==> src/rtl/uart_tx_arbiter_pkg.sv <==
// Shared types and width helpers for the UART TX arbiter and its round-robin picker.
package uart_arb_pkg;

   typedef enum logic {IDLE, GRANT} state_t;

   localparam int unsigned C_DEF_MAX_BURST    = 16;
   localparam int unsigned C_DEF_IDLE_TIMEOUT = 64;

   // Index/counter width that never collapses to zero bits.
   function automatic int unsigned f_idx_width(input int unsigned n);
      return (n < 2) ? 1 : $clog2(n);
   endfunction

endpackage

==> src/rtl/uart_tx_arbiter_if.sv <==
// Requester byte streams plus the UART TX FIFO write port, grouped for the arbiter.
interface uart_tx_arbiter_if
   import uart_arb_pkg::*;
#(
   parameter int unsigned C_NUM_REQ   = 4,
   parameter int unsigned C_DATA_BITS = 8
);
   localparam int unsigned C_IDX_W = f_idx_width(C_NUM_REQ);

   logic [C_NUM_REQ-1:0]             req_valid;
   logic [C_NUM_REQ*C_DATA_BITS-1:0] req_data;
   logic [C_NUM_REQ-1:0]             req_last;
   logic [C_NUM_REQ-1:0]             req_ready;
   logic [C_DATA_BITS-1:0]           TX_data;
   logic                             wr_uart_en;
   logic                             Full;
   logic [C_IDX_W-1:0]               grant_id;
   logic                             busy;

   modport master (
      input  req_valid, req_data, req_last, Full,
      output req_ready, TX_data, wr_uart_en, grant_id, busy
   );

   modport slave (
      output req_valid, req_data, req_last, Full,
      input  req_ready, TX_data, wr_uart_en, grant_id, busy
   );

endinterface

==> src/rtl/uart_tx_arbiter_rr_arbiter.sv <==
// Combinational round-robin picker: first request at or after the pointer, cyclically.
module rr_arbiter
   import uart_arb_pkg::*;
#(
   parameter int unsigned C_NUM_REQ = 4,
   localparam int unsigned C_IDX_W  = f_idx_width(C_NUM_REQ)
) (
   input  logic [C_NUM_REQ-1:0] i_req,
   input  logic [C_IDX_W-1:0]   i_rr_ptr,
   output logic [C_IDX_W-1:0]   o_winner,
   output logic                 o_any_req
);

   logic [C_NUM_REQ-1:0] w_rot;
   logic [C_IDX_W-1:0]   w_off;
   logic [C_IDX_W:0]     w_sum;

   always_comb begin
      // Doubling the vector turns the cyclic search into a plain lowest-bit search.
      w_rot = C_NUM_REQ'({i_req, i_req} >> i_rr_ptr);
      w_off = '0;
      for (int i = C_NUM_REQ - 1; i >= 0; i--) begin
         if (w_rot[i]) w_off = C_IDX_W'(i);
      end
      w_sum = {1'b0, i_rr_ptr} + {1'b0, w_off};
      if (w_sum >= (C_IDX_W + 1)'(C_NUM_REQ)) begin
         w_sum = w_sum - (C_IDX_W + 1)'(C_NUM_REQ);
      end
      o_winner  = w_sum[C_IDX_W-1:0];
      o_any_req = |i_req;
   end

endmodule

==> src/rtl/uart_tx_arbiter.sv <==
// Round-robin sharing of the UART TX FIFO write port with message, burst and idle release.
module uart_tx_arbiter
   import uart_arb_pkg::*;
#(
   parameter int unsigned C_NUM_REQ      = 4,
   parameter int unsigned C_DATA_BITS    = 8,
   parameter int unsigned C_MAX_BURST    = C_DEF_MAX_BURST,
   parameter int unsigned C_IDLE_TIMEOUT = C_DEF_IDLE_TIMEOUT
) (
   input logic               Clk,
   input logic               Reset,
   uart_tx_arbiter_if.master bus
);

   localparam int unsigned C_IDX_W   = f_idx_width(C_NUM_REQ);
   localparam int unsigned C_BURST_W = f_idx_width(C_MAX_BURST + 1);
   localparam int unsigned C_IDLE_W  = f_idx_width(C_IDLE_TIMEOUT + 1);

   state_t                 r_state;
   logic [C_IDX_W-1:0]     r_rr_ptr;
   logic [C_IDX_W-1:0]     r_grant_id;
   logic                   r_busy;
   logic                   r_wr_en;
   logic [C_DATA_BITS-1:0] r_tx_data;
   logic [C_BURST_W-1:0]   r_burst_cnt;
   logic [C_IDLE_W-1:0]    r_idle_cnt;

   logic [C_IDX_W-1:0]     w_winner;
   logic [C_IDX_W-1:0]     w_next_ptr;
   logic                   w_any;
   logic                   w_ready;
   logic                   w_valid_g;
   logic                   w_last_g;
   logic                   w_accept;
   logic                   w_burst_hit;
   logic                   w_idle_hit;
   logic                   w_release;
   logic [C_DATA_BITS-1:0] w_data_g;

   rr_arbiter #(
      .C_NUM_REQ (C_NUM_REQ)
   ) u_rr_arbiter (
      .i_req     (bus.req_valid),
      .i_rr_ptr  (r_rr_ptr),
      .o_winner  (w_winner),
      .o_any_req (w_any)
   );

   always_comb begin
      w_valid_g   = bus.req_valid[r_grant_id];
      w_last_g    = bus.req_last[r_grant_id];
      w_data_g    = bus.req_data[r_grant_id*C_DATA_BITS +: C_DATA_BITS];
      // Holding off while a write is presented lets Full always reflect the previous write.
      w_ready     = r_busy & ~bus.Full & ~r_wr_en;
      w_accept    = w_valid_g & w_ready;
      w_burst_hit = (C_MAX_BURST != 0) && ((32'(r_burst_cnt) + 32'd1) == C_MAX_BURST);
      w_idle_hit  = (C_IDLE_TIMEOUT != 0) && (32'(r_idle_cnt) == (C_IDLE_TIMEOUT - 1));
      w_release   = (w_accept & (w_last_g | w_burst_hit)) | (~w_valid_g & w_idle_hit);
      w_next_ptr  = (32'(r_grant_id) == (C_NUM_REQ - 1)) ? '0 : r_grant_id + C_IDX_W'(1);
      bus.req_ready = w_ready ? (C_NUM_REQ'(1) << r_grant_id) : '0;
   end

   assign bus.TX_data    = r_tx_data;
   assign bus.wr_uart_en = r_wr_en;
   assign bus.grant_id   = r_grant_id;
   assign bus.busy       = r_busy;

   always_ff @(posedge Clk) begin
      if (Reset) begin
         r_state     <= IDLE;
         r_rr_ptr    <= '0;
         r_grant_id  <= '0;
         r_busy      <= 1'b0;
         r_wr_en     <= 1'b0;
         r_tx_data   <= '0;
         r_burst_cnt <= '0;
         r_idle_cnt  <= '0;
      end else begin
         r_wr_en <= 1'b0;
         case (r_state)
            IDLE: begin
               if (w_any) begin
                  r_grant_id  <= w_winner;
                  r_state     <= GRANT;
                  r_busy      <= 1'b1;
                  r_burst_cnt <= '0;
                  r_idle_cnt  <= '0;
               end
            end
            GRANT: begin
               if (w_accept) begin
                  r_tx_data  <= w_data_g;
                  r_wr_en    <= 1'b1;
                  r_idle_cnt <= '0;
                  if (r_burst_cnt != '1) r_burst_cnt <= r_burst_cnt + C_BURST_W'(1);
               end else if (w_valid_g) begin
                  // Stalled by Full or the write slot is backpressure, not idleness.
                  r_idle_cnt <= '0;
               end else if (r_idle_cnt != '1) begin
                  r_idle_cnt <= r_idle_cnt + C_IDLE_W'(1);
               end
               if (w_release) begin
                  r_state  <= IDLE;
                  r_busy   <= 1'b0;
                  r_rr_ptr <= w_next_ptr;
               end
            end
            default: r_state <= IDLE;
         endcase
      end
   end

endmodule

==> src/flat_wrapper.sv <==
// flat-port wrapper written by rule: the top's interface ports become plain ports
module uart_tx_arbiter_flat import uart_arb_pkg::*;
#(
   parameter int unsigned C_NUM_REQ      = 4,
   parameter int unsigned C_DATA_BITS    = 8,
   parameter int unsigned C_MAX_BURST    = C_DEF_MAX_BURST,
   parameter int unsigned C_IDLE_TIMEOUT = C_DEF_IDLE_TIMEOUT
)
  (Clk, Reset, bus_req_valid, bus_req_data, bus_req_last, bus_Full, bus_req_ready, bus_TX_data, bus_wr_uart_en, bus_grant_id, bus_busy);
  uart_tx_arbiter_if #(.C_NUM_REQ(C_NUM_REQ), .C_DATA_BITS(C_DATA_BITS)) bus_i ();
  input logic Clk;
  input logic Reset;
  input wire logic [$bits(bus_i.req_valid)-1:0] bus_req_valid;
  input wire logic [$bits(bus_i.req_data)-1:0] bus_req_data;
  input wire logic [$bits(bus_i.req_last)-1:0] bus_req_last;
  input wire logic [$bits(bus_i.Full)-1:0] bus_Full;
  output wire logic [$bits(bus_i.req_ready)-1:0] bus_req_ready;
  output wire logic [$bits(bus_i.TX_data)-1:0] bus_TX_data;
  output wire logic [$bits(bus_i.wr_uart_en)-1:0] bus_wr_uart_en;
  output wire logic [$bits(bus_i.grant_id)-1:0] bus_grant_id;
  output wire logic [$bits(bus_i.busy)-1:0] bus_busy;
  assign bus_i.req_valid = bus_req_valid;
  assign bus_i.req_data = bus_req_data;
  assign bus_i.req_last = bus_req_last;
  assign bus_i.Full = bus_Full;
  assign bus_req_ready = bus_i.req_ready;
  assign bus_TX_data = bus_i.TX_data;
  assign bus_wr_uart_en = bus_i.wr_uart_en;
  assign bus_grant_id = bus_i.grant_id;
  assign bus_busy = bus_i.busy;
  uart_tx_arbiter #(.C_NUM_REQ(C_NUM_REQ), .C_DATA_BITS(C_DATA_BITS), .C_MAX_BURST(C_MAX_BURST), .C_IDLE_TIMEOUT(C_IDLE_TIMEOUT)) u_core (.Clk(Clk), .Reset(Reset), .bus(bus_i));
endmodule
==> config.mk <==
export PLATFORM = ihp-sg13g2
export DESIGN_NAME = uart_tx_arbiter_flat
export DESIGN_NICKNAME = d
export VERILOG_FILES = /design/src/rtl/uart_tx_arbiter_pkg.sv /design/src/rtl/uart_tx_arbiter_if.sv /design/src/rtl/uart_tx_arbiter_rr_arbiter.sv /design/src/rtl/uart_tx_arbiter.sv /design/src/flat_wrapper.sv
export SDC_FILE = /design/constraint.sdc
export NUM_CORES = 1
export LEC_CHECK = 0
export BUFFER_PORTS_ARGS = -buffer_cell sg13g2_buf_2
export CAP_MARGIN = 20
export CORE_UTILIZATION = 53
export CTS_CLUSTER_SIZE = 5
export DETAILED_ROUTE_END_ITERATION = 16
export PLACE_DENSITY = 0.82
export SETUP_SLACK_MARGIN = 0.15
export SLEW_MARGIN = 20
export SYNTH_ARGS = -nofsm -noshare
export SYNTH_HDL_FRONTEND = slang
export SYNTH_SLANG_ARGS = --single-unit
==> constraint.sdc <==
create_clock -name Clk -period 1.6 [get_ports Clk]
set_input_delay 0.16 -clock Clk [delete_from_list [all_inputs] [get_ports Clk]]
set_output_delay 0.16 -clock Clk [all_outputs]
set_load 0.02 [all_outputs]
=== After elaboration in Yosys (flattened, before gate mapping) ===
Cells that the tools add are included.

* Logic and storage cells: 75
* Input bits: 43
* Flip-flop bits (word level): 27
* Output and inout port bits: 16

* Add/sub/neg operators: 6
* Mux-type cells: 27
* Equality and inequality tests: 10
* Reduce and logical (&&, ||, !) cells: 8
* Magnitude comparators: 2
* Shifts and indexed selects: 3
* Bitwise gates (word level): 11

{| class="wikitable"
|+ Operators with widths
! kind !! count
|-
| $eq 32x5->1 const B || 1
|-
| $shiftx 32x6->8 || 1
|-
| $mux 7 || 4
|-
| $mux 5 || 3
|-
| $pmux 7 s2 || 1
|-
| $mux 2 || 6
|-
| $pmux 5 s2 || 1
|-
| $reduce_and 2->1 || 5
|-
| $ne 2x2->1 const B || 4
|-
| $shr 8x2->4 || 1
|-
| $add 7x1->7 const B || 1
|-
| $eq 7x6->1 const B || 1
|-
| $mux 1 || 7
|-
| $ne 7x7->1 const B || 1
|-
| $add 5x1->6 const B || 1
|-
| $add 5x1->5 const B || 1
|-
| $and 1x1->1 || 5
|-
| $ne 5x5->1 const B || 1
|-
| $bmux 1 s2 || 2
|-
| $mux 4 || 1
|-
| $ne 4x4->1 const B || 1
|-
| $not 1->1 || 4
|-
| $pmux 1 s2 || 2
|-
| $reduce_or 4->1 || 1
|-
| other kinds (10) || 11
|}

=== Logic depth before layout (Yosys ltp) ===
Gate-level depths: netlist (run 1).

* Word-level depth: 8
* Depth in mapped cells: 7
* Mapped depth without buffers: 5

=== Hierarchy ===
A second synthesis (run 1) with hierarchy kept.

* Cells, all modules: 195
* Area total of the unflattened synthesis: 3151.5 um^2

{| class="wikitable"
|+ By module, submodules not included
! module !! instances !! cells an instance !! area an instance (um^2) !! seq. area each (um^2)
|-
| uart_tx_arbiter || 1 || 176 || 2964.7 || 1322.7
|-
| rr_arbiter || 1 || 19 || 186.8 || 0.0
|}

=== Least setup slack after synthesis (run 1) ===
Ideal clock, no wire load.

* Kind: register to register
* Start: register u_core.r_grant_id[0], in the netlist u_core.bus.grant_id[0]
* End: register u_core.r_rr_ptr[0]
* Clock period less this slack: 1.230 ns
* Buffers on the path: 1
* Library setup time: 0.122 ns
* Slack: 0.370 ns
* Data arrival time: 1.108 ns
* Cell stages (with the launch flop): 7
* Required time: 1.478 ns
* Path through: dfrbpq_1 -> buf_16 -> mux2_2 -> a22oi_1 -> nor3_1 -> a21oi_2 -> mux2_1

* Longest elaborated chain between the ends: 6
* Elaborated cells on any way between the ends: 14
* Classes of those cells: add/sub: 1; eq/ne: 1; mux: 5; bitwise: 6; reduce/logical: 1

{| class="wikitable"
|+ Ends and longest elaborated chain
! what !! RTL line !! source
|-
| from (decl) || uart_tx_arbiter.sv:21 || <nowiki>logic [C_IDX_W-1:0] r_grant_id;</nowiki>
|-
| from (signal assigned) || uart_tx_arbiter.sv:83 || <nowiki>r_grant_id <= w_winner;</nowiki>
|-
| $bmux 1 s2, on equally long branches || uart_tx_arbiter.sv:50, uart_tx_arbiter.sv:51 ||
|-
| $mux 1, on equally long branches || uart_tx_arbiter.sv:50, uart_tx_arbiter.sv:51 ||
|-
| $and 1x1->1, or another cell as far along || uart_tx_arbiter.sv:55 || <nowiki>w_accept = w_valid_g & w_ready;</nowiki>
|-
| $and 1x1->1 || uart_tx_arbiter.sv:58 || <nowiki>w_release = (w_accept & (w_last_g | w_burst_hit)) | (~w_valid_g & w_idle_hit);</nowiki>
|-
| $or 1x1->1 || uart_tx_arbiter.sv:58 ||
|-
| $reduce_and 2->1 (no source line) || -- ||
|-
| to (signal assigned) || uart_tx_arbiter.sv:105 || <nowiki>r_rr_ptr <= w_next_ptr;</nowiki>
|-
| to (decl) || uart_tx_arbiter.sv:20 || <nowiki>logic [C_IDX_W-1:0] r_rr_ptr;</nowiki>
|}

Several ways; a longest one is shown, not always the timed one. The select of a mux whose other input is x is not followed.
A chain may end at the register's enable or synchronous reset.

=== Worst setup path in the final report (run 1) ===
* Start: register u_core.r_grant_id[1], in the netlist u_core.bus.grant_id[1]
* End: register u_core.r_tx_data[1], in the netlist u_core.bus.TX_data[1]

* Longest elaborated chain between the ends: 4
* Elaborated cells on any way between the ends: 5
* Classes of those cells: shift: 1; mux: 2; bitwise: 1; reduce/logical: 1

{| class="wikitable"
|+ Ends and longest elaborated chain
! what !! RTL line !! source
|-
| branches (longest 4 deep; another with $shiftx 32x6->8) || -- ||
|-
| to (signal assigned) || uart_tx_arbiter.sv:92 || <nowiki>r_tx_data <= w_data_g;</nowiki>
|-
| to (decl) || uart_tx_arbiter.sv:24 || <nowiki>logic [C_DATA_BITS-1:0] r_tx_data;</nowiki>
|}

Several ways; the timed one is not identified. The select of a mux whose other input is x is not followed.

==> metrics.md, run 1 <==
| Metric | Value |
|---|---|
| Largest net degree at the start of global routing | `9` |
| Critical path's top delay family | `simple AND/OR/NAND/NOR gates` |
| Post-synthesis xor/xnor area fraction | `0.933%` |
| Initial Util | `56.8%` |
| Post-CTS Setup Inserts | `0` |
| Area growth from synthesis to layout | `24.5%` |
| Largest stage delay, worst path | `0.30 ns` |
| Sink Count | `27` |
| # rows | `19` |
| Max-Slew Margin vs Limit | `87.7%` |
| Setup slack after layout | `0.348 ns` |
| Status | `finished clean` |
| Final HPWL DP | `5320 um` |
| Final setup viols | `0` |
| Max_cap viols | `0` |
| Post-layout min period | `1.25 ns` |
| Post-Place Cell Area | `3800 um^2` |
| Port bufs | `58` |
| Die Wd | `112 um` |
| First-pass DRT Iterations | `4` |
| Critical path capture point type | `register` |
| Final GP Congestion | `0.503` |
| Antenna Cells | `0` |
| Yosys reg bits | `27` |
| Synth cell types | `34` |
| Reg area | `1320 um^2` |
| Critical Path Most Common Cell | `buf_1` |
| DRC | `0` |
| Post-CTS Resized | `0` |
| Global-route wire length before repair | `10000 um` |
| Share of cells above drive strength 1 | `24.8%` |
| YS warnings | `1` |
| Vias in the first global route | `1570` |
| Total die area | `12500 um^2` |
| Mux cell area share after synthesis | `14.0%` |
| Die H | `112 um` |
| Pre-CTS setup slack | `0.351 ns` |
| Via count | `1530` |
| Post-route cell area | `3870 um^2` |
| Ys flop type | `dfrbpq_1` |
| Worst vdd ir | `6700 uV` |
| Clk buf depth | `2` |
| Layout filler cell count | `282` |
| WP buf/inv | `2` |
| Multi-input logic area | `1620 um^2` |
| Gate Count Post-Synth | `188` |
| Fmax | `799 MHz` |
| Final net count | `326` |
| Grt ovf | `0` |
| Num CTS Buffers | `5` |
| GRT Util Overall | `7.22%` |
| Leakage | `115 nW` |
| CTS tree | `built` |
| Antenna violations before repair | `0` |
| H-tree depth | `2` |
| Fin. max-slew vios | `0` |
| Metal4 routed WL | `94 um` |
| Min Hold Slack | `0.117 ns` |
| Metal3 WL | `2680 um` |
| Post-synthesis sequential area ratio | `42.5%` |
| Post-DRT Antenna Nets | `0` |
| CP Launch Type | `register` |
| Vias/cell | `5.43` |
| Simple-gate portion of the synthesized area | `25.7%` |
| Compound-Gate Fraction of Synth Area | `11.5%` |
| # Taps | `0` |
| Power Density | `355 nW/um^2` |
| Min-delay worst type | `in -> reg` |
| Tightest Pin Transition | `0.308 ns` |
| Metal2 WL | `3490 um` |
| Cell with the largest stage delay on the worst path | `dfrbpq_1` |
| Largest family of logic cells by synthesized area | `simple AND/OR/NAND/NOR gates` |
| I/O pins | `59` |
| Root buffer cell | `buf_4` |
| Syn Std Cell Area | `3110 um^2` |
| Clk_skew | `0.00642 ns` |
| Routed wire length | `6270 um` |
| Critical path cell sequence | `and2_1, a22oi_1, buf_1, nor2_2, buf_1, nand2_1, a21oi_1` |
| Crit Path Category | `reg -> reg` |
| Crit path max fanout | `7` |
| Mean routed wirelength per cell | `22.2 um` |
| Detailed Route Iter0 Violations | `87` |
| Max-fanout violation count | `0` |
| Worst-Skew Late Latency | `0.19 ns` |
| Fin. Hold Viols | `0` |
| Avg Cell Area, Syn | `16.6 um^2` |
| RSZ-0062 raised after global routing | `false` |
| Final TNS setup | `0 ns` |
| Cts-stage hold buffer count | `0` |
| Worst EP arrival | `1.32 ns` |
| Core footprint | `5480 um^2` |
| Crit share post-route | `78.2%` |
| CP Data Required Time | `1.67 ns` |
| Clock-pin slew on the worst setup and hold paths | `0.05 ns` |
[worst paths after layout]
kind | from | end | slack [ns] | depth (start not counted)
max | u_core.bus.grant_id[1] | u_core.bus.TX_data[1] | 0.35 | 7
min | Reset | u_core.r_idle_cnt[0] | 0.12 | 2
max reg2reg | u_core.bus.grant_id[1] | u_core.bus.TX_data[1] | 0.35 | 7
min reg2reg | u_core.bus.TX_data[0] | u_core.bus.TX_data[0] | 0.31 | 2
[power breakdown]
part | total (mW) | switching [mW] | internal [mW]
registers | 0.942 | 0.0124 | 0.930
logic | 0.178 | 0.0868 | 0.0914
clock network | 0.253 | 0.136 | 0.117
total | 1.37 | 0.235 | 1.14
[routing by layer]
metal,part of all wire [%],GRT usage [%]
Metal2,56,18.7
Metal4,1.5,0
Metal3,43,11.1
Metal5,0,0
[cells in the final DEF, fill, tap and decap left out, drive strengths merged, types with 4 or more instances in the layout]
master	count
nand2b	5
nor2	17
nand2	28
mux2	5
dfrbpq	27
mux4	9
o21ai	13
tiehi	27
inv	10
nand3	4
a21oi	22
nor2b	6
nand4	4
nor3	12
buf	74
[Yosys cell counts (2+ instances only)]
cell / number / area share, %
a21oi_1: 21 / 6.1
a22oi_1: 2 / 0.70
and2_1: 2 / 0.58
and4_1: 3 / 1.4
buf_1: 4 / 0.93
dfrbpq_1: 27 / 43
inv_1: 9 / 1.6
mux2_1: 4 / 2.3
mux4_1: 9 / 11
nand2_1: 27 / 6.3
nand2b_1: 5 / 1.5
nand3_1: 4 / 1.2
nand4_1: 4 / 1.4
nor2_1: 16 / 3.7
nor2b_1: 6 / 1.7
nor3_1: 11 / 3.2
nor4_1: 2 / 0.70
o21ai_1: 13 / 3.8
or3_1: 3 / 1.2
xnor2_1: 2 / 0.93
[flip-flops by register name, indices dropped and copies added (netlist names)]
name,flops
u_core.bus.TX_data,8
u_core.r_idle_cnt,7
u_core.r_burst_cnt,5
u_core.bus.grant_id,2
u_core.r_rr_ptr,2
u_core.bus.busy,1
u_core.bus.wr_uart_en,1
u_core.r_state,1
[per-stage QoR]
| step | utilization [%] | power (mW) | instances |
|---|---|---|---|
| 6_report | 70.7 | 1.37 | 282 |
| 3_3_place_gp | 69.2 | 1.13 | 276 |
| 3_5_place_dp | 69.2 | 1.13 | 276 |
| 2_1_floorplan | - | 1.07 | 214 |
| 4_1_cts | 70.7 | 1.38 | 282 |
| 5_1_grt | 70.7 | 1.42 | 282 |
[logic make-up (layout without fill, tap and decap cells)]
family,Yosys count,after routing
flops,27,27
buf+inv,16,84
mux,14,14
xor+xnor,2,2
other cells,1,27
compound gates,38,38
simple gates,90,90
[area by class of cell]
cell class | count | share of cell area, %
inverters | 9 | 1.26
clock buffers | 5 | 1.87
flip-flops and latches | 27 | 34.1
clock inverters | 1 | 0.141
repair buffers | 69 | 15.7
multi-input cells | 144 | 41.8
tie cells | 27 | 5.06
(Power assumes the default switching activity.)
==> run 2: changes to the inputs <==
--- a/config.mk
+++ b/config.mk
@@ -5,12 +5,13 @@
 export SDC_FILE = /design/constraint.sdc
 export NUM_CORES = 1
 export LEC_CHECK = 0
+export ABC_AREA = 1
 export BUFFER_PORTS_ARGS = -buffer_cell sg13g2_buf_2
 export CAP_MARGIN = 20
-export CORE_UTILIZATION = 53
+export CORE_UTILIZATION = 52
 export CTS_CLUSTER_SIZE = 5
 export DETAILED_ROUTE_END_ITERATION = 16
-export PLACE_DENSITY = 0.82
+export PLACE_DENSITY = 0.81
 export SETUP_SLACK_MARGIN = 0.15
 export SLEW_MARGIN = 20
 export SYNTH_ARGS = -nofsm -noshare
==> constraint.sdc (replaced) <==
create_clock -name Clk -period 1.31 [get_ports Clk]
set_input_delay 0.131 -clock Clk [delete_from_list [all_inputs] [get_ports Clk]]
set_output_delay 0.131 -clock Clk [all_outputs]
set_load 0.02 [all_outputs]
==> run 2 against run 1 <==
Die area is 0.36% lower. Clock skew hardly changed. Count of clock-buffer cells in the layout is 2 higher. Largest power group unchanged. Hold slack worse by 0.023 ns. Synthesized cell count is 24% higher. Combinational power is 48% higher. Routed wire length is 20% higher. Sequential cell count stayed put. Clock power is 34% higher. Critical endpoint is now u_core.r_idle_cnt[1].
==> metrics.md, run 2 <==
| Metric | Value |
|---|---|
| Worst-Skew Late Latency | `0.20 ns` |
| Gate Count Post-Synth | `234` |
| Final core occ | `80.0%` |
| Port bufs | `58` |
| Clk buf depth | `2` |
| Yosys reg bits | `27` |
| R2R setup slack | `0.08 ns` |
| RSZ-0062 raised after global routing | `true` |
| Final std cells w/o fill | `363` |
| Largest register FFs | `8` |
| Via count | `1953` |
| DRC | `0` |
| Fin. Hold Viols | `0` |
| Initial Util | `55.8%` |
| Synth top area cells | `dfrbpq_1, nand2_1, a21oi_1` |
| YS warnings | `1` |
| Placed instance count | `325` |
| Sink Count | `27` |
| Multi-input logic area | `1650 um^2` |
| CP Data Required Time | `1.39 ns` |
| Post-synthesis sequential area ratio | `43.6%` |
| Reg area | `1330 um^2` |
| Vias in the first global route | `1825` |
| Final HPWL DP | `5620 um` |
| Largest stage delay, worst path | `0.24 ns` |
| Synth cell types | `24` |
| Max-Slew Margin vs Limit | `90.4%` |
| Detailed Route Iter0 Violations | `131` |
| Ys flop type | `dfrbpq_1` |
| Fmax | `811 MHz` |
| Area growth from synthesis to layout | `43.5%` |
| Final net count | `405` |
| Die Wd | `111 um` |
| Post-DRT Antenna Nets | `0` |
| Largest net degree at the start of global routing | `9` |
| Total power | `1.75 mW` |
| Cell with the largest stage delay on the worst path | `dfrbpq_2` |
| Leakage | `92.8 nW` |
| Cts-stage hold buffer count | `0` |
| Crit share post-route | `94.2%` |
| Clk_skew | `0.00649 ns` |
| Global-route wire length before repair | `11100 um` |
| Grt ovf | `0` |
| Power Density | `402 nW/um^2` |
| Most Crowded Layer GR | `Metal2` |
| Final GP Congestion | `0.591` |
| Layout filler cell count | `242` |
| CTS tree | `built` |
| Worst EP arrival | `1.31 ns` |
| Critical path cell sequence | `inv_4, nand2_2, o21ai_1, nor3_2, nand2_2, o21ai_1, buf_2, buf_1, o21ai_1, nor2_1` |
| Post-Place Cell Area | `3810 um^2` |
| Max-fanout violation count | `0` |
| Crit Path Category | `reg -> reg` |
| Post-route cell area | `4360 um^2` |
| H-tree depth | `2` |
| Most common cell in the netlist | `nand2_1` |
| Syn Std Cell Area | `3040 um^2` |
| Tightest Pin Transition | `0.242 ns` |
| Antenna violations before repair | `0` |
| Worst vdd ir | `2870 uV` |
| Share of cells above drive strength 1 | `35.8%` |
| Metal3 global-route usage | `12.9%` |
| Metal2 usage | `20.0%` |
| First-pass DRT Iterations | `4` |
| Status | `finished clean` |
| Antenna Cells | `0` |
| Core footprint | `5450 um^2` |
| Total die area | `12400 um^2` |
| Critical path capture point type | `register` |
| # Taps | `0` |
| Vias/cell | `5.38` |
| Root buffer cell | `buf_4` |
| Crit path max fanout | `5` |
| Max_cap viols | `0` |
| Min-delay worst type | `in -> reg` |
| Yosys top cell by area | `dfrbpq_1` |
| I/O pins | `59` |
| Critical Path Most Common Cell | `o21ai_1` |
| Clock-pin slew on the worst setup and hold paths | `0.05 ns` |
| Fin. max-slew vios | `0` |
| Die H | `111 um` |
| # rows | `19` |
| GRT Util Overall | `7.98%` |
| Final setup viols | `0` |
| Synth cell count leaders | `nand2_1, nor2_1, a21oi_1, dfrbpq_1, inv_1` |
| Metal4 Usage GRT | `0%` |
| Post-layout min period | `1.23 ns` |
| Num CTS Buffers | `5` |
| Avg Cell Area, Syn | `13.0 um^2` |
| Routed wire length | `7490 um` |
| CP Launch Type | `register` |
| Most common cell after layout, fill and taps aside | `buf_2` |
| Share of the synthesized area in the top cell type | `43.6%` |
| Most frequent cells in the layout | `buf_2, nand2_1, buf_1, tiehi, nor2_1` |
| Mean routed wirelength per cell | `20.6 um` |
[run 2: cell types whose count changed in the layout (fill, tap and decap cells not counted), moves of 8 or more]
| cell | delta |
|---|---|
| a21oi_2 | +15 |
| a22oi_1 | +15 |
| buf_1 | +26 |
| inv_1 | +14 |
| mux4_1 | -9 |
| nand2_1 | +9 |
| nand2_2 | +13 |
| nor2_1 | +9 |
| nor2_2 | +8 |
| nor3_1 | -8 |
[run 2: metal layers]
layer / wire [um] / part of all wire, %
Metal5: 0 / 0
Metal4: 315 / 4.2
Metal3: 3290 / 44
Metal2: 3880 / 52
[run 2: cell families (layout without fill, tap and decap cells)]
logic type	Yosys count	count (layout)	synth area share [%]
simple gates	113	113	30.8
other cells	1	27	0.239
flops	27	27	43.6
compound gates	58	58	18.3
buf+inv	35	138	7.11
[run 2: critical path: cells and delay by family (launching register included)]
family,cells,cell delay [ns]
buffers and inverters,3,0.26
DFF,1,0.24
and+or+nand+nor,4,0.35
AOI/OAI and AO/OA,3,0.26
[run 2: area by class of cell]
class	count	area share [%]
clock buffers	7	2.00
clock inverters	1	0.125
inverters	31	4.45
multi-input cells	171	37.8
flip-flops and latches	27	30.6
tie cells	27	4.50
repair buffers	99	20.5
[run 2: path summary, 6_finish.rpt]
path	from	end	cells past startpoint
worst min register to register	u_core.r_burst_cnt[2]	u_core.r_burst_cnt[2]	2
worst max register to register	u_core.bus.grant_id[1]	u_core.r_idle_cnt[1]	10
worst min-delay path	Reset	u_core.bus.TX_data[5]	2
worst max-delay path	u_core.bus.grant_id[1]	u_core.r_idle_cnt[1]	10
[run 2: what timing repair did]
item / in CTS / in global routing
resized for setup: 5 / 46
setup buffers: 6 / 24
setup endpoints to repair: 19 / 24
pin swaps: 3 / 11
[run 2: per-stage QoR]
stage / hold WS, ns / setup TNS (ns) / setup slack (ns)
finish: 0.0937 / 0 / 0.0764
global route: 0.0921 / -0.00916 / -0.00916
CTS: 0.0937 / 0 / 0.129
detailed placement: 0.281 / 0 / 0.0526
global placement: 0.269 / 0 / 0.105
floorplan: 0.260 / 0 / 0.150
[run 2: power breakdown]
part	switching (mW)	internal (mW)
logic	0.150	0.114
registers	0.0145	1.14
clock network	0.177	0.161
total	0.342	1.41
==> run 3: changes to the inputs <==
--- a/config.mk
+++ b/config.mk
@@ -8,10 +8,12 @@
 export ABC_AREA = 1
 export BUFFER_PORTS_ARGS = -buffer_cell sg13g2_buf_2
 export CAP_MARGIN = 20
-export CORE_UTILIZATION = 52
+export CELL_PAD_IN_SITES_DETAIL_PLACEMENT = 0
+export CELL_PAD_IN_SITES_GLOBAL_PLACEMENT = 1
+export CORE_UTILIZATION = 39
 export CTS_CLUSTER_SIZE = 5
 export DETAILED_ROUTE_END_ITERATION = 16
-export PLACE_DENSITY = 0.81
+export PLACE_DENSITY_LB_ADDON = 0.1
 export SETUP_SLACK_MARGIN = 0.15
 export SLEW_MARGIN = 20
 export SYNTH_ARGS = -nofsm -noshare
==> run 3 against run 2 <==
Via count decreased by 6.5%. Largest cell class unchanged. Routed wire length down 1.2%. Sequential share of layout area fell by 0.37 points. Non-clock buffer count is 4 lower. Sequential power about the same. Total power up 1.5%.
==> metrics.md, run 3 (synthesis gave the netlist of run 2 again) <==
| Metric | Value |
|---|---|
| HP Start | `Reset` |
| RR Startpoint | `u_core.bus.grant_id[0]` |
| Clk_skew | `0.00915 ns` |
| Post-DRT Antenna Nets | `0` |
| Largest stage delay, worst path | `0.24 ns` |
| Largest register FFs | `8` |
| Most frequent cells in the layout | `buf_2, nand2_1, buf_1, tiehi, inv_1` |
| First-pass DRT Iterations | `4` |
| Max_cap viols | `0` |
| Post-Place Cell Area | `3830 um^2` |
| Fin. Hold Viols | `0` |
| Largest net degree at the start of global routing | `9` |
| Worst-Skew Late Latency | `0.21 ns` |
| Min Hold Slack | `0.104 ns` |
| DRC | `0` |
| Fin. max-slew vios | `0` |
| Max-Slew Margin vs Limit | `91.9%` |
| Critical path capture point type | `register` |
| Worst EP arrival | `1.28 ns` |
| Most common cell after layout, fill and taps aside | `buf_2` |
| Die H | `123 um` |
| CP Launch Type | `register` |
| Routed wire length | `7400 um` |
| Detailed Route Iter0 Violations | `107` |
| Die Wd | `123 um` |
| # Taps | `0` |
| Post-route cell area | `4410 um^2` |
| Worst vdd ir | `5120 uV` |
| Crit share post-route | `91.4%` |
| Final TNS setup | `0 ns` |
| Max-fanout violation count | `0` |
| Fmax | `835 MHz` |
| Initial Util | `41.6%` |
| Critical path cell sequence | `nand2_2, o21ai_1, nor3_2, nor3_2, nand2_2, nand2_2, nand2_2, a21oi_2` |
| CTS tree | `built` |
| Leakage | `199 nW` |
| WP buf/inv | `0` |
| Tightest Pin Transition | `0.204 ns` |
| I/O pins | `59` |
| Final GP Congestion | `0.551` |
| Root buffer cell | `buf_4` |
| Clk buf depth | `2` |
| # rows | `22` |
| GRT Util Overall | `6.49%` |
| Cell with the largest stage delay on the worst path | `dfrbpq_2` |
| RSZ-0062 raised after global routing | `true` |
| Mean routed wirelength per cell | `20.6 um` |
| Critical path's top delay family | `simple AND/OR/NAND/NOR gates` |
| Total die area | `15200 um^2` |
| Port bufs | `58` |
| Num CTS Buffers | `5` |
| Crit path max fanout | `6` |
| Global-route wire length before repair | `11100 um` |
| Post-layout min period | `1.20 ns` |
| Core footprint | `7300 um^2` |
| Final setup viols | `0` |
| Total power | `1.78 mW` |
| Vias/cell | `5.09` |
| Power Density | `403 nW/um^2` |
| Status | `finished clean` |
| Area growth from synthesis to layout | `45.2%` |
| Share of cells above drive strength 1 | `40.1%` |
| Antenna Cells | `0` |
| Via count | `1827` |
| CP Data Required Time | `1.39 ns` |
| H-tree depth | `2` |
| Sink Count | `27` |
| Critical Path Most Common Cell | `nand2_2` |
| Antenna violations before repair | `0` |
| Vias in the first global route | `1795` |
| Min-delay worst type | `in -> reg` |
| Crit Path Category | `reg -> reg` |
| Beginning of the critical path | `u_core.bus.grant_id[0]` |
| Clock-pin slew on the worst setup and hold paths | `0.06 ns` |
| Final HPWL DP | `5580 um` |
| Grt ovf | `0` |
| Final core occ | `60.4%` |
| Final net count | `401` |
## run 3: metrics by stage
stage               setup slack (ns)  cells
floorplan                      0.150    260
global placement              0.0866    328
detailed placement            0.0859    328
CTS                            0.153    345
global route                  0.0175    359
finish                         0.113    359
## run 3: path summary, 6_finish.rpt
| check | to | slack [ns] | cells after the start |
|---|---|---|---|
| max | u_core.r_burst_cnt[4] | 0.11 | 8 |
| min reg2reg | u_core.r_idle_cnt[5] | 0.29 | 2 |
| min | u_core.r_burst_cnt[1] | 0.10 | 2 |
| max reg2reg | u_core.r_burst_cnt[4] | 0.11 | 8 |
## run 3: area by class of cell
type	instances	area [um^2]
clock buffers	7	87.1
inverters	31	198
flip-flops and latches	27	1330
tie cells	27	196
clock inverters	1	5.44
fillers	430	2890
repair buffers	95	889
multi-input cells	171	1700
## run 3: power by group
| group | switching (mW) | internal, mW | total [mW] |
|---|---|---|---|
| sequential | 0.0125 | 1.14 | 1.15 |
| clock | 0.204 | 0.161 | 0.365 |
| combinational | 0.152 | 0.114 | 0.266 |
## run 3: per-layer routing
| layer | routed length [um] | GRT usage (%) |
|---|---|---|
| Metal2 | 4150 | 16.6 |
| Metal3 | 3140 | 10.1 |
| Metal4 | 113 | 0 |
| Metal5 | 0 | 0 |
## run 3: timing repair
action,CTS,global route
gates resized for setup,6,60
hold buffers,0,0
setup buffers,9,14
pin swaps,5,20
cloned,0,0
endpoints found under the setup margin,16,26
